File: config.mk
export PLATFORM = ihp-sg13g2
export DESIGN_NAME = mfm_write_encoder
export DESIGN_NICKNAME = d
export VERILOG_FILES = /design/src/rtl/mfm_write_encoder.sv
export SDC_FILE = /design/constraint.sdc
export NUM_CORES = 1
export LEC_CHECK = 0
export BUFFER_PORTS_ARGS = -buffer_cell sg13g2_buf_1
export CORE_AREA = 25 25 106 109
export DETAILED_ROUTE_END_ITERATION = 8
export DIE_AREA = 0 0 131 134
export HOLD_SLACK_MARGIN = 0.15
export MAX_ROUTING_LAYER = Metal4
export PLACE_DENSITY_LB_ADDON = 0.05
export SLEW_MARGIN = 40
export SYNTH_ARGS = -nofsm -noshare
export SYNTH_HDL_FRONTEND = slang
export SYNTH_SLANG_ARGS = --single-unit
File: constraint.sdc
create_clock -name clk_50 -period 2.2 [get_ports clk_50]
set_input_delay 0.11 -clock clk_50 [delete_from_list [all_inputs] [get_ports clk_50]]
set_output_delay 0.11 -clock clk_50 [all_outputs]
set_load 0.02 [all_outputs]
File: src/rtl/mfm_write_encoder.sv
// MFM write encoder: bytes in over valid/ready, MSB-first MFM pulses and write gate out.
// Define MFM_WRITE_PRECOMP_EN to add a 4-half-cell look-ahead stage with write precompensation.
module mfm_write_encoder #(
  parameter int HALF_CELL = 5,
  parameter int PULSE_W   = 2,
  parameter int PRECOMP   = 1
) (
  input  logic       clk_50,
  input  logic       reset,
  input  logic       wr_en,
  input  logic [7:0] data_in,
  input  logic       mark_in,
  input  logic       data_valid,
  output logic       data_ready,
  output logic       write_gate,
  output logic       mfm_out,
  output logic       underrun,
  output logic       busy
);

  localparam int CW = $clog2(HALF_CELL + 1);
  // a late-shifted pulse must still end inside its own half-cell
  localparam int PULSE_LEN = (PULSE_W + 2 * PRECOMP <= HALF_CELL) ? PULSE_W : HALF_CELL - 2 * PRECOMP;
  localparam logic [CW-1:0] CNT_LAST = CW'(HALF_CELL - 1);
  localparam logic [CW-1:0] PW       = CW'(PULSE_LEN);

  typedef enum logic [0:0] {
    IDLE   = 1'b0,
    ACTIVE = 1'b1
  } state_t;

  state_t        state_q, state_d;
  logic [8:0]    hold_q, hold_d;
  logic [8:0]    shift_q, shift_d;
  logic          hold_empty_q, hold_empty_d;
  logic [3:0]    idx_q, idx_d;
  logic [CW-1:0] cnt_q, cnt_d;
  logic          prev_q, prev_d;
  logic          underrun_q, underrun_d;
  logic          write_gate_q, write_gate_d;
  logic          mfm_q, mfm_d;
  logic          busy_q, busy_d;
  logic          last_s, drain_s, active_s, pulse_s, accept_s;

  // Pulse for half-cell idx of byte sh ({mark, data}); even idx = clock, odd idx = data.
  function automatic logic hc_pulse(input logic [8:0] sh, input logic [3:0] idx, input logic prev);
    logic [2:0] bit_i;
    logic       b;
    logic       p;
    bit_i = 3'd7 - idx[3:1];
    b     = sh[bit_i];
    p     = (bit_i == 3'd7) ? prev : sh[bit_i + 3'd1];
    if (idx[0]) begin
      hc_pulse = b;
    end else begin
      hc_pulse = !p && !b && !(sh[8] && (bit_i == 3'd2));
    end
  endfunction

  // Sequencer: holding/shift registers, half-cell timing and byte-boundary decisions
  always_comb begin
    state_d      = state_q;
    hold_d       = hold_q;
    hold_empty_d = hold_empty_q;
    shift_d      = shift_q;
    idx_d        = idx_q;
    cnt_d        = cnt_q;
    prev_d       = prev_q;
    underrun_d   = underrun_q;
    last_s       = (cnt_q == CNT_LAST);
    accept_s     = data_valid && hold_empty_q;
    case (state_q)
      IDLE: begin
        underrun_d = 1'b0;
        if (wr_en && !hold_empty_q && !drain_s) begin
          state_d      = ACTIVE;
          shift_d      = hold_q;
          hold_empty_d = 1'b1;
          idx_d        = 4'd0;
          cnt_d        = {CW{1'b0}};
          prev_d       = 1'b0;
        end else if (drain_s) begin
          cnt_d = last_s ? {CW{1'b0}} : cnt_q + CW'(1);
        end else begin
          cnt_d = {CW{1'b0}};
        end
      end
      ACTIVE: begin
        if (!last_s) begin
          cnt_d = cnt_q + CW'(1);
        end else begin
          cnt_d = {CW{1'b0}};
          if (idx_q != 4'd15) begin
            idx_d = idx_q + 4'd1;
          end else begin
            idx_d  = 4'd0;
            prev_d = shift_q[0];
            if (!wr_en) begin
              state_d      = IDLE;
              hold_empty_d = 1'b1;
              underrun_d   = 1'b0;
            end else if (!hold_empty_q) begin
              shift_d      = hold_q;
              hold_empty_d = 1'b1;
            end else begin
              shift_d    = 9'h000;
              underrun_d = 1'b1;
            end
          end
        end
      end
      default: begin
        state_d = IDLE;
      end
    endcase
    // a new byte can land in holding while the old one moves to shift
    if (accept_s) begin
      hold_d       = {mark_in, data_in};
      hold_empty_d = 1'b0;
    end else begin
      hold_d = hold_d;
    end
  end

  // Encoded pulse for the half-cell that the next cycle belongs to
  always_comb begin
    active_s = (state_d == ACTIVE);
    pulse_s  = active_s && hc_pulse(shift_d, idx_d, prev_d);
    busy_d   = active_s;
  end

`ifdef MFM_WRITE_PRECOMP_EN
  logic [7:0]    pp_q, pp_d;
  logic [4:0]    pg_q, pg_d;
  logic [2:0]    dn_s, dp_s;
  logic [CW-1:0] off_s;
  logic          start_s, enter_s;

  assign drain_s = |pg_q;

  // History window: pp[4] is the half-cell on the wire, pp[3:0] look-ahead, pp[7:5] look-back
  always_comb begin
    enter_s = (state_q == IDLE) && active_s;
    start_s = enter_s || ((state_q == ACTIVE) && last_s) || ((state_q == IDLE) && drain_s && last_s);
    if (start_s) begin
      pp_d = {(enter_s ? 7'd0 : pp_q[6:0]), pulse_s};
      pg_d = {pg_q[3:0], active_s};
    end else begin
      pp_d = pp_q;
      pg_d = pg_q;
    end
  end

  // Shift late when the previous pulse is closer, early when the next one is closer
  always_comb begin
    dn_s = pp_d[2] ? 3'd2 : (pp_d[1] ? 3'd3 : 3'd4);
    dp_s = pp_d[6] ? 3'd2 : (pp_d[7] ? 3'd3 : 3'd4);
    if (dp_s < dn_s) begin
      off_s = CW'(2 * PRECOMP);
    end else if (dn_s < dp_s) begin
      off_s = {CW{1'b0}};
    end else begin
      off_s = CW'(PRECOMP);
    end
    write_gate_d = pg_d[4];
    mfm_d        = pp_d[4] && (cnt_d >= off_s) && (cnt_d < off_s + PW);
  end

  // Precompensation pipeline registers
  always_ff @(posedge clk_50 or negedge reset) begin
    if (!reset) begin
      pp_q <= 8'd0;
      pg_q <= 5'd0;
    end else begin
      pp_q <= pp_d;
      pg_q <= pg_d;
    end
  end
`else
  assign drain_s = 1'b0;

  // Direct drive: pulse at offset 0 of its half-cell
  always_comb begin
    write_gate_d = active_s;
    mfm_d        = pulse_s && (cnt_d < PW);
  end
`endif

  // Main registers; reset clears everything and drops the drive outputs at once
  always_ff @(posedge clk_50 or negedge reset) begin
    if (!reset) begin
      state_q      <= IDLE;
      hold_q       <= 9'h000;
      hold_empty_q <= 1'b1;
      shift_q      <= 9'h000;
      idx_q        <= 4'd0;
      cnt_q        <= {CW{1'b0}};
      prev_q       <= 1'b0;
      underrun_q   <= 1'b0;
      write_gate_q <= 1'b0;
      mfm_q        <= 1'b0;
      busy_q       <= 1'b0;
    end else begin
      state_q      <= state_d;
      hold_q       <= hold_d;
      hold_empty_q <= hold_empty_d;
      shift_q      <= shift_d;
      idx_q        <= idx_d;
      cnt_q        <= cnt_d;
      prev_q       <= prev_d;
      underrun_q   <= underrun_d;
      write_gate_q <= write_gate_d;
      mfm_q        <= mfm_d;
      busy_q       <= busy_d;
    end
  end

  assign data_ready = hold_empty_q;
  assign write_gate = write_gate_q;
  assign mfm_out    = mfm_q;
  assign underrun   = underrun_q;
  assign busy       = busy_q;

endmodule

# Yosys cells after proc, flatten, opt, wreduce, memory -nomap -nowiden
# Cells that the tools add are included.
# op_classes
n_addsub	4
n_lt_le_gt_ge	3
n_eq_ne	10
mux	37
bitwise	1
n_reduce_logical	13
# ops
op	count
two-way mux 9 bit	5
two-way mux 1 bit	19
case mux 9 bit (2 select lines)	1
two-way mux 4 bit	3
< comparator 3 x 5 -> 1 bit, second input constant	2
inequality test 3 bit, second input constant	3
case mux 1 bit (2 select lines)	4
case mux 4 bit (2 select lines)	1
logical AND 1 bit	7
adder 3 x 1 -> 3 bit, second input constant	2
binary-select mux 1 bit (select 3 bit)	2
== test 3 bit, second input constant	2
case mux 3 bit (2 select lines)	1
AND reduction 3 bit	2
adder 4 x 1 -> 4 bit, second input constant	1
logical NOT 1 bit	4
inequality test 4 bit, second input constant	1
== test 3 x 2 -> 1 bit, second input constant	1
< comparator 3 x 2 -> 1 bit, second input constant	1
two-way mux 3 bit	1
inequality test 3 x 1 -> 1 bit, second input constant	1
subtractor 3 bit, first input constant	1
inequality test 2 x 1 -> 1 bit, second input constant	1
inequality test 2 bit, second input constant	1
NOT 1 bit	1
# totals
register_bits	30
input_bits	13
out_inout_bits	5
word_cells	77

# Depth between registers and ports, before layout
# Gate-level depths: netlist of the first run.
# depth
word_depth	15
ltp_mapped	10
depth_no_buf	9

# Worst setup path before layout of the first run
# OpenSTA, ideal clock, no wires.
# synth_timing
kind	reg2reg
startpoint	register, netlist name busy
endpoint	register mfm_q, in the netlist mfm_out
setup_time_ns	0.122
t_arrival_ns	1.430
required_ns	2.078
setup_slack_ns	0.649
stages_incl_launch_ff	11
n_path_buf	1
synth_period_minus_slack_ns	1.551
cell_sequence	dfrbpq_1 -> buf_8 -> and2_2 -> and4_1 -> nand2_2 -> mux2_1 -> inv_2 -> or4_1 -> a21o_1 -> nand3_1 -> mux2_1
# synth_rtl
item	line	text
to (signal assigned)	213	mfm_q <= mfm_d;
to (decl)	41	logic mfm_q, mfm_d;

# Final worst setup path of the first run
# layout_timing
startpoint	register idx_q[0]
endpoint	register mfm_q, in the netlist mfm_out
# layout_between
elab_chain_cells	15
word_cells_on_any_way	33
cone_classes	add/sub: 3; eq/ne: 3; mux: 19; reduce/logical: 8
# layout_lines
item	line	text
from (decl)	36	logic [3:0] idx_q, idx_d;
from (signal assigned)	208	idx_q <= idx_d;
adder 4 x 1 -> 4 bit / inequality test 4 bit (equally long branches)	94, 93	
two-way mux 4 bit	93	if (idx_q != 4'd15) begin
two-way mux 4 bit	89	if (!last_s) begin
case mux 4 bit (2 select lines)	72	case (state_q)
subtractor 3 bit	50	bit_i = 3'd7 - idx[3:1];
adder 3 x 1 -> 3 bit	52	p = (bit_i == 3'd7) ? prev : sh[bit_i + 3'd1];
binary-select mux 1 bit (select 3 bit)	52	
two-way mux 1 bit (implied by the code)	52	
two-way mux 1 bit	52	
logical NOT 1 bit	56	hc_pulse = !p && !b && !(sh[8] && (bit_i == 3'd2));
logical AND 1 bit (2 in a row)	56	
two-way mux 1 bit	53	if (idx[0]) begin
logical AND 1 bit *	128	pulse_s = active_s && hc_pulse(shift_d, idx_d, prev_d);
logical AND 1 bit *	185	mfm_d = pulse_s && (cnt_d < PW);
via mfm_d	41	
# The timed path passes the listed nets; every way through them passes the cells marked *. The select of a mux whose other input is x is not followed.
# A chain may end at the register's enable or synchronous reset.

==> impl_metrics.json, run 1 <==
{
  "status": "finished, final reports clean",
  "grt_usage": 0.0624,
  "ys_ff_latch": 30,
  "finalCriticalPeriod_ns": 1.74,
  "layout.nets": 219,
  "synth-warning-count": 1,
  "ys.flop_type": "dfrbpq_1",
  "crit_fanout": 8,
  "power_mw": 1.89,
  "drive_gt1_frac": 0.0728,
  "startpoint": "idx_q[0]",
  "synth_common_cells": "dfrbpq_1 (30), nand2_1 (20), inv_1 (13), mux2_1 (13), and2_1 (12)",
  "metal3WireLength_um": 2340,
  "comb_power_share": 0.255,
  "hold_viol_final": 0,
  "r2r_slack_ns": 0.46,
  "cts.clk_slew.worst_paths_ns": 0.04,
  "finalSetupTns_ns": 0,
  "critPathMostFrequentCell": "nand3_1",
  "swShare": 0.252,
  "hp-class": "in -> reg",
  "synth_area_leader_cell": "dfrbpq_1",
  "synth_area_sq_mm": 0.00288,
  "synth_cell_type_count": 33,
  "critPathKind": "reg -> reg",
  "drv_fanout": 0,
  "cpMaxStageDelayCell": "nand4_1",
  "finClkSkew_ns": 0.00439,
  "htree_levels": 3,
  "start_util": 0.452,
  "clk_latency_ns": 0.22,
  "worstPathArrival_ns": 1.85,
  "grt_pass1_vias": 1428,
  "dpl_cell_area_sq_mm": 0.00298,
  "wl_metal4_um": 126,
  "fmax_ghz": 0.576,
  "synthesis.instances": 166,
  "netlist.area_leader.share": 0.511,
  "worst_pin_slew_ns": 0.406,
  "clock_path_buffers": 2,
  "rows": 21,
  "internal_power_mw": 1.41,
  "dr.pass1.iters": 4,
  "areaGrowthSynthToFinish_pct": 14.9,
  "die_y_um": 134,
  "pwr-share-clk": 0.151,
  "fillers": 357,
  "drt-initial-drc-count": 76,
  "fin_cells": 206,
  "grt_max_degree": 9,
  "diodes": 0,
  "gp_congestion": 0.581,
  "peakVddDrop_mv": 5.34,
  "fp.dieW_um": 131,
  "drc": 0,
  "synth_area_leaders": "dfrbpq_1 (51%), mux2_1 (8.2%), nand2_1 (5.0%), and2_1 (3.8%), a21oi_1 (3.2%)",
  "cap_violations": 0,
  "dieArea_sq_mm": 0.0176,
  "cts_root_buffer": "buf_4",
  "wire_per_inst_um": 25.7,
  "maxSlewHeadroom": 0.838,
  "numCtsBuffers": 9,
  "wl_metal2_um": 2830,
  "grt_pass1_wl_um": 8630,
  "power_frac_seq": 0.594,
  "tapCellCount": 0,
  "io_pins": 18,
  "p_per_area_mw_per_mm2": 571,
  "drv_slew": 0,
  "setup_viol": 0,
  "max_stage_delay_ns": 0.37,
  "r2r-start": "idx_q[0]",
  "vias": 1307,
  "postRouteAntennaNets": 0,
  "antenna_found_initial": 0,
  "finalCritPeriodShare": 0.789,
  "endpoint_kind": "register",
  "startpoint_type": "register",
  "stdcell_area_sq_mm": 0.00330,
  "gr-total-overflow": 0,
  "dp_hpwl_um": 4120,
  "cp.required_ns": 2.31,
  "post-cts-setup-buffers": 0,
  "syn_area_per_cell_sq_um": 17.3,
  "core_sq_mm": 0.00636,
  "synth_nets": 179,
  "numClockSinks": 30,
  "routed_via_density": 6.34,
  "power_leakage_nw": 209,
  "cp_top_family": "simple AND/OR/NAND/NOR gates",
  "yosysMostFrequentCell": "dfrbpq_1",
  "hp-start": "wr_en",
  "postCtsHoldBufs": 11,
  "placedCellCount": 184,
  "cts_tree": "built",
  "drt_wl_total_um": 5290,
  "post_cts_resized": 0,
  "rsz0062_at_grt": "no",
  "seq_area_frac_synth": 0.511,
  "crit_chain": "and4_1 -> nand4_1 -> nand3_1 -> a221oi_1 -> or4_1 -> a21o_1 -> nand3_1 -> mux2_1",
  "numPortBuffers": 17,
  "crit_buf_inv": 0,
  "p_sw_mw": 0.475
}
[power groups by stage]
| stage | combinational, mW | clock [mW] | sequential (mW) |
|---|---|---|---|
| after floorplan | 0.364 | 0 | 1.10 |
| after global placement | 0.462 | 0 | 1.13 |
| after detailed placement | 0.466 | 0 | 1.13 |
| after CTS | 0.481 | 0.290 | 1.12 |
| after global routing | 0.538 | 0.316 | 1.14 |
| final | 0.481 | 0.285 | 1.12 |
[cell usage in the layout, fill, tap and decap left out, types with 2 or more instances in the layout]
cell type	instances
buf_4	9
a21o_1	3
nor2_1	2
or4_1	2
a21oi_1	10
a221oi_1	6
nand2_1	20
nand4_1	2
or2_1	2
and4_1	3
inv_1	15
nand3_1	9
and3_1	3
dfrbpq_1	30
xor2_1	2
buf_1	25
a22oi_1	5
mux2_1	13
dlygate4sd3_1	11
nor4_1	2
and2_1	12
o21ai_1	9
[worst reg2reg max path, stage by stage, from the launching register on]
cell      delay (ns)
dfrbpq_1        0.22
and4_1          0.20
nand4_1         0.37
nand3_1         0.16
a221oi_1        0.11
or4_1           0.23
a21o_1          0.12
nand3_1         0.05
mux2_1          0.16
[stage by stage]
| stage | hold WS (ns) | setup WS (ns) | utilization |
|---|---|---|---|
| after CTS | 0.189 | 0.506 | 0.519 |
| after floorplan | 0.207 | 0.649 | - |
| final | 0.194 | 0.464 | 0.519 |
| after global routing | 0.236 | 0.323 | 0.519 |
| after global placement | 0.269 | 0.516 | 0.469 |
| after detailed placement | 0.279 | 0.515 | 0.469 |
[final cells by class]
cell class | instances | area (sq um) | share of cell area
Sequential cell | 30 | 1470 | 0.445
Clock inverter | 2 | 10.9 | 0.00329
Multi-Input combinational cell | 115 | 1250 | 0.379
Clock buffer | 9 | 131 | 0.0395
Inverter | 14 | 78.0 | 0.0236
Timing Repair Buffer | 36 | 361 | 0.109
[kinds of logic after synthesis]
| logic type | count (synthesis) | share of synthesized area |
|---|---|---|
| multiplexers | 13 | 0.0820 |
| flip-flops | 30 | 0.511 |
| buffers and inverters | 21 | 0.0530 |
| XOR/XNOR | 2 | 0.0101 |
| AO/OA/AOI/OAI | 34 | 0.127 |
| AND/OR/NAND/NOR | 66 | 0.216 |
[final timing paths]
path / cells after the start / to
worst max-delay path: 8 / mfm_out
worst min-delay path: 3 / busy
worst max register to register: 8 / mfm_out
worst min register to register: 2 / underrun
max in group asynchronous: 4 / data_ready
min in group asynchronous: 2 / hold_q[7]
[per-layer routing]
| layer | share of wire | vias to the layer above | global-route usage |
|---|---|---|---|
| Metal5 | 0 | - | - |
| Metal4 | 0.024 | 0 | 0.00185 |
| Metal3 | 0.44 | 20 | 0.0698 |
| Metal2 | 0.53 | 600 | 0.113 |
| Metal1 | - | 687 | - |
[registers in the layout, summed over array words and instances (netlist names), 3 cells and up]
name     flops
hold_q       9
cnt_q        3
idx_q        4
shift_q      9
Note: power is estimated with default switching activity, not from simulation.
==> run 2, diff against run 1 <==
clock period = 1.55 ns   (was 2.2 ns; I/O delays follow)
==> run 2 against run 1 <==
  * Hold slack got worse by 0.027 ns
  * Sequential share of layout area down 2.8 points
  * Final cell count is 13% higher
  * Worst setup slack lost 0.47 ns
  * The run now ends with negative setup slack unresolved
  * Die area stayed put
  * Count of clock-buffer cells in the layout is 5 higher
  * Non-clock buffer count grew 21
  * Critical path type unchanged
==> impl_metrics.json, run 2 (same netlist as run 1, synthesis figures left out) <==
{
  "crit_fanout": 8,
  "largestRegisters": "hold_q x9, shift_q x9, idx_q x4",
  "wire_per_inst_um": 23.4,
  "endpoint_kind": "register",
  "p_per_area_mw_per_mm2": 792,
  "die_y_um": 134,
  "critPathKind": "reg -> reg",
  "fin_ws_ns": -0.00282,
  "grt_usage": 0.0649,
  "routed_via_density": 6.09,
  "cts.clk_slew.worst_paths_ns": 0.04,
  "vias": 1413,
  "finClkSkew_ns": 0.00728,
  "wl_metal4_um": 86,
  "hold_viol_final": 0,
  "io_pins": 18,
  "finalSetupTns_ns": -0.00282,
  "final_cell_mix": "buf_1 (44), dfrbpq_1 (28), nand2_1 (20)",
  "diodes": 0,
  "cp.required_ns": 1.67,
  "fmax_ghz": 0.644,
  "hp-class": "in -> async",
  "grt_pass1_vias": 1540,
  "numClockSinks": 30,
  "clk_latency_ns": 0.23,
  "tapCellCount": 0,
  "dieArea_sq_mm": 0.0176,
  "cap_violations": 0,
  "rsz0062_at_grt": "yes",
  "drv_slew": 0,
  "grt_pass1_wl_um": 9020,
  "grt_max_degree": 9,
  "worst_pin_slew_ns": 0.215,
  "gp_congestion": 0.596,
  "drv_fanout": 0,
  "drt-initial-drc-count": 63,
  "gr-total-overflow": 0,
  "htree_levels": 3,
  "rr_worst_depth": 9,
  "dp_hpwl_um": 4080,
  "power_leakage_nw": 196,
  "drc": 0,
  "numCtsBuffers": 9,
  "status": "finished, violations left",
  "drt_wl_total_um": 5420,
  "violations": "negative setup slack",
  "core_sq_mm": 0.00636,
  "finalCritPeriodShare": 1.00,
  "fp.dieW_um": 131,
  "numPortBuffers": 17,
  "finalCriticalPeriod_ns": 1.55,
  "cts_tree": "built",
  "startpoint_type": "register",
  "setup_viol": 1,
  "cts_root_buffer": "buf_4",
  "worstPathArrival_ns": 1.67,
  "areaGrowthSynthToFinish_pct": 23.0,
  "layout.nets": 240,
  "rows": 21,
  "wl_metal2_um": 2950,
  "maxSlewHeadroom": 0.914,
  "drive_gt1_frac": 0.112,
  "postRouteAntennaNets": 0,
  "clock_path_buffers": 2,
  "start_util": 0.452,
  "antenna_found_initial": 0,
  "peakVddDrop_mv": 7.11,
  "hold_ws_ns": 0.167,
  "metal3WireLength_um": 2390,
  "power_mw": 2.80,
  "final_common_cell": "buf_1",
  "dr.pass1.iters": 4
}
## run 2: path summary, 6_finish.rpt
kind | from | end | slack, ns
setup / recovery | idx_q[3] | mfm_out | -0.003
hold / removal | reset | hold_q[7] | 0.17
setup reg to reg | idx_q[3] | mfm_out | -0.003
hold reg to reg | underrun | underrun | 0.29
max in group asynchronous | reset | cnt_q[0] | 1.00
min in group clk_50 | underrun | underrun | 0.29
## run 2: metal layers
layer | global-route usage | vias to the layer above | part of all wire
Metal5 | - | - | 0
Metal4 | 0 | 0 | 0.016
Metal3 | 0.0716 | 29 | 0.44
Metal2 | 0.121 | 648 | 0.54
Metal1 | - | 736 | -
## run 2: timing repair
action,in CTS,in global routing
hold endpoints to repair,11,0
gates resized for setup,2,3
pin swaps,2,7
hold buffers,12,0
setup endpoints to repair,1,1
setup buffers,0,9
## run 2: metrics by stage
step / cells / util / worst slack (ns) / instance area, sq um
2_1_floorplan: 166 / - / 0.0502 / 2880
3_3_place_gp: 196 / 0.485 / -0.0174 / 3090
3_5_place_dp: 196 / 0.485 / -0.0264 / 3090
4_1_cts: 224 / 0.544 / 0.0120 / 3460
5_1_grt: 232 / 0.556 / -0.0566 / 3540
6_report: 232 / 0.556 / -0.00282 / 3540
## run 2: final cells by class
| type | instances | area [sq um] |
|---|---|---|
| repair buffers | 57 | 539 |
| flip-flops and latches | 30 | 1470 |
| fillers | 351 | 2830 |
| clock inverters | 2 | 10.9 |
| clock buffers | 14 | 167 |
| inverters | 14 | 78.0 |
| multi-input cells | 115 | 1270 |
## run 2: critical path, cell delays in order (launching register included)
cell and delay [ns]:
dfrbpq_2 0.19, and4_1 0.20, nand4_1 0.17, buf_2 0.16
nand3_1 0.06, a221oi_1 0.08, or4_1 0.24, a21o_1 0.13
nand3_1 0.05, mux2_1 0.16
## run 2: power by group
part	switching [mW]	internal, mW
Sequential	0.0849	1.46
Clock	0.197	0.252
Combinational	0.428	0.379
Total	0.710	2.09
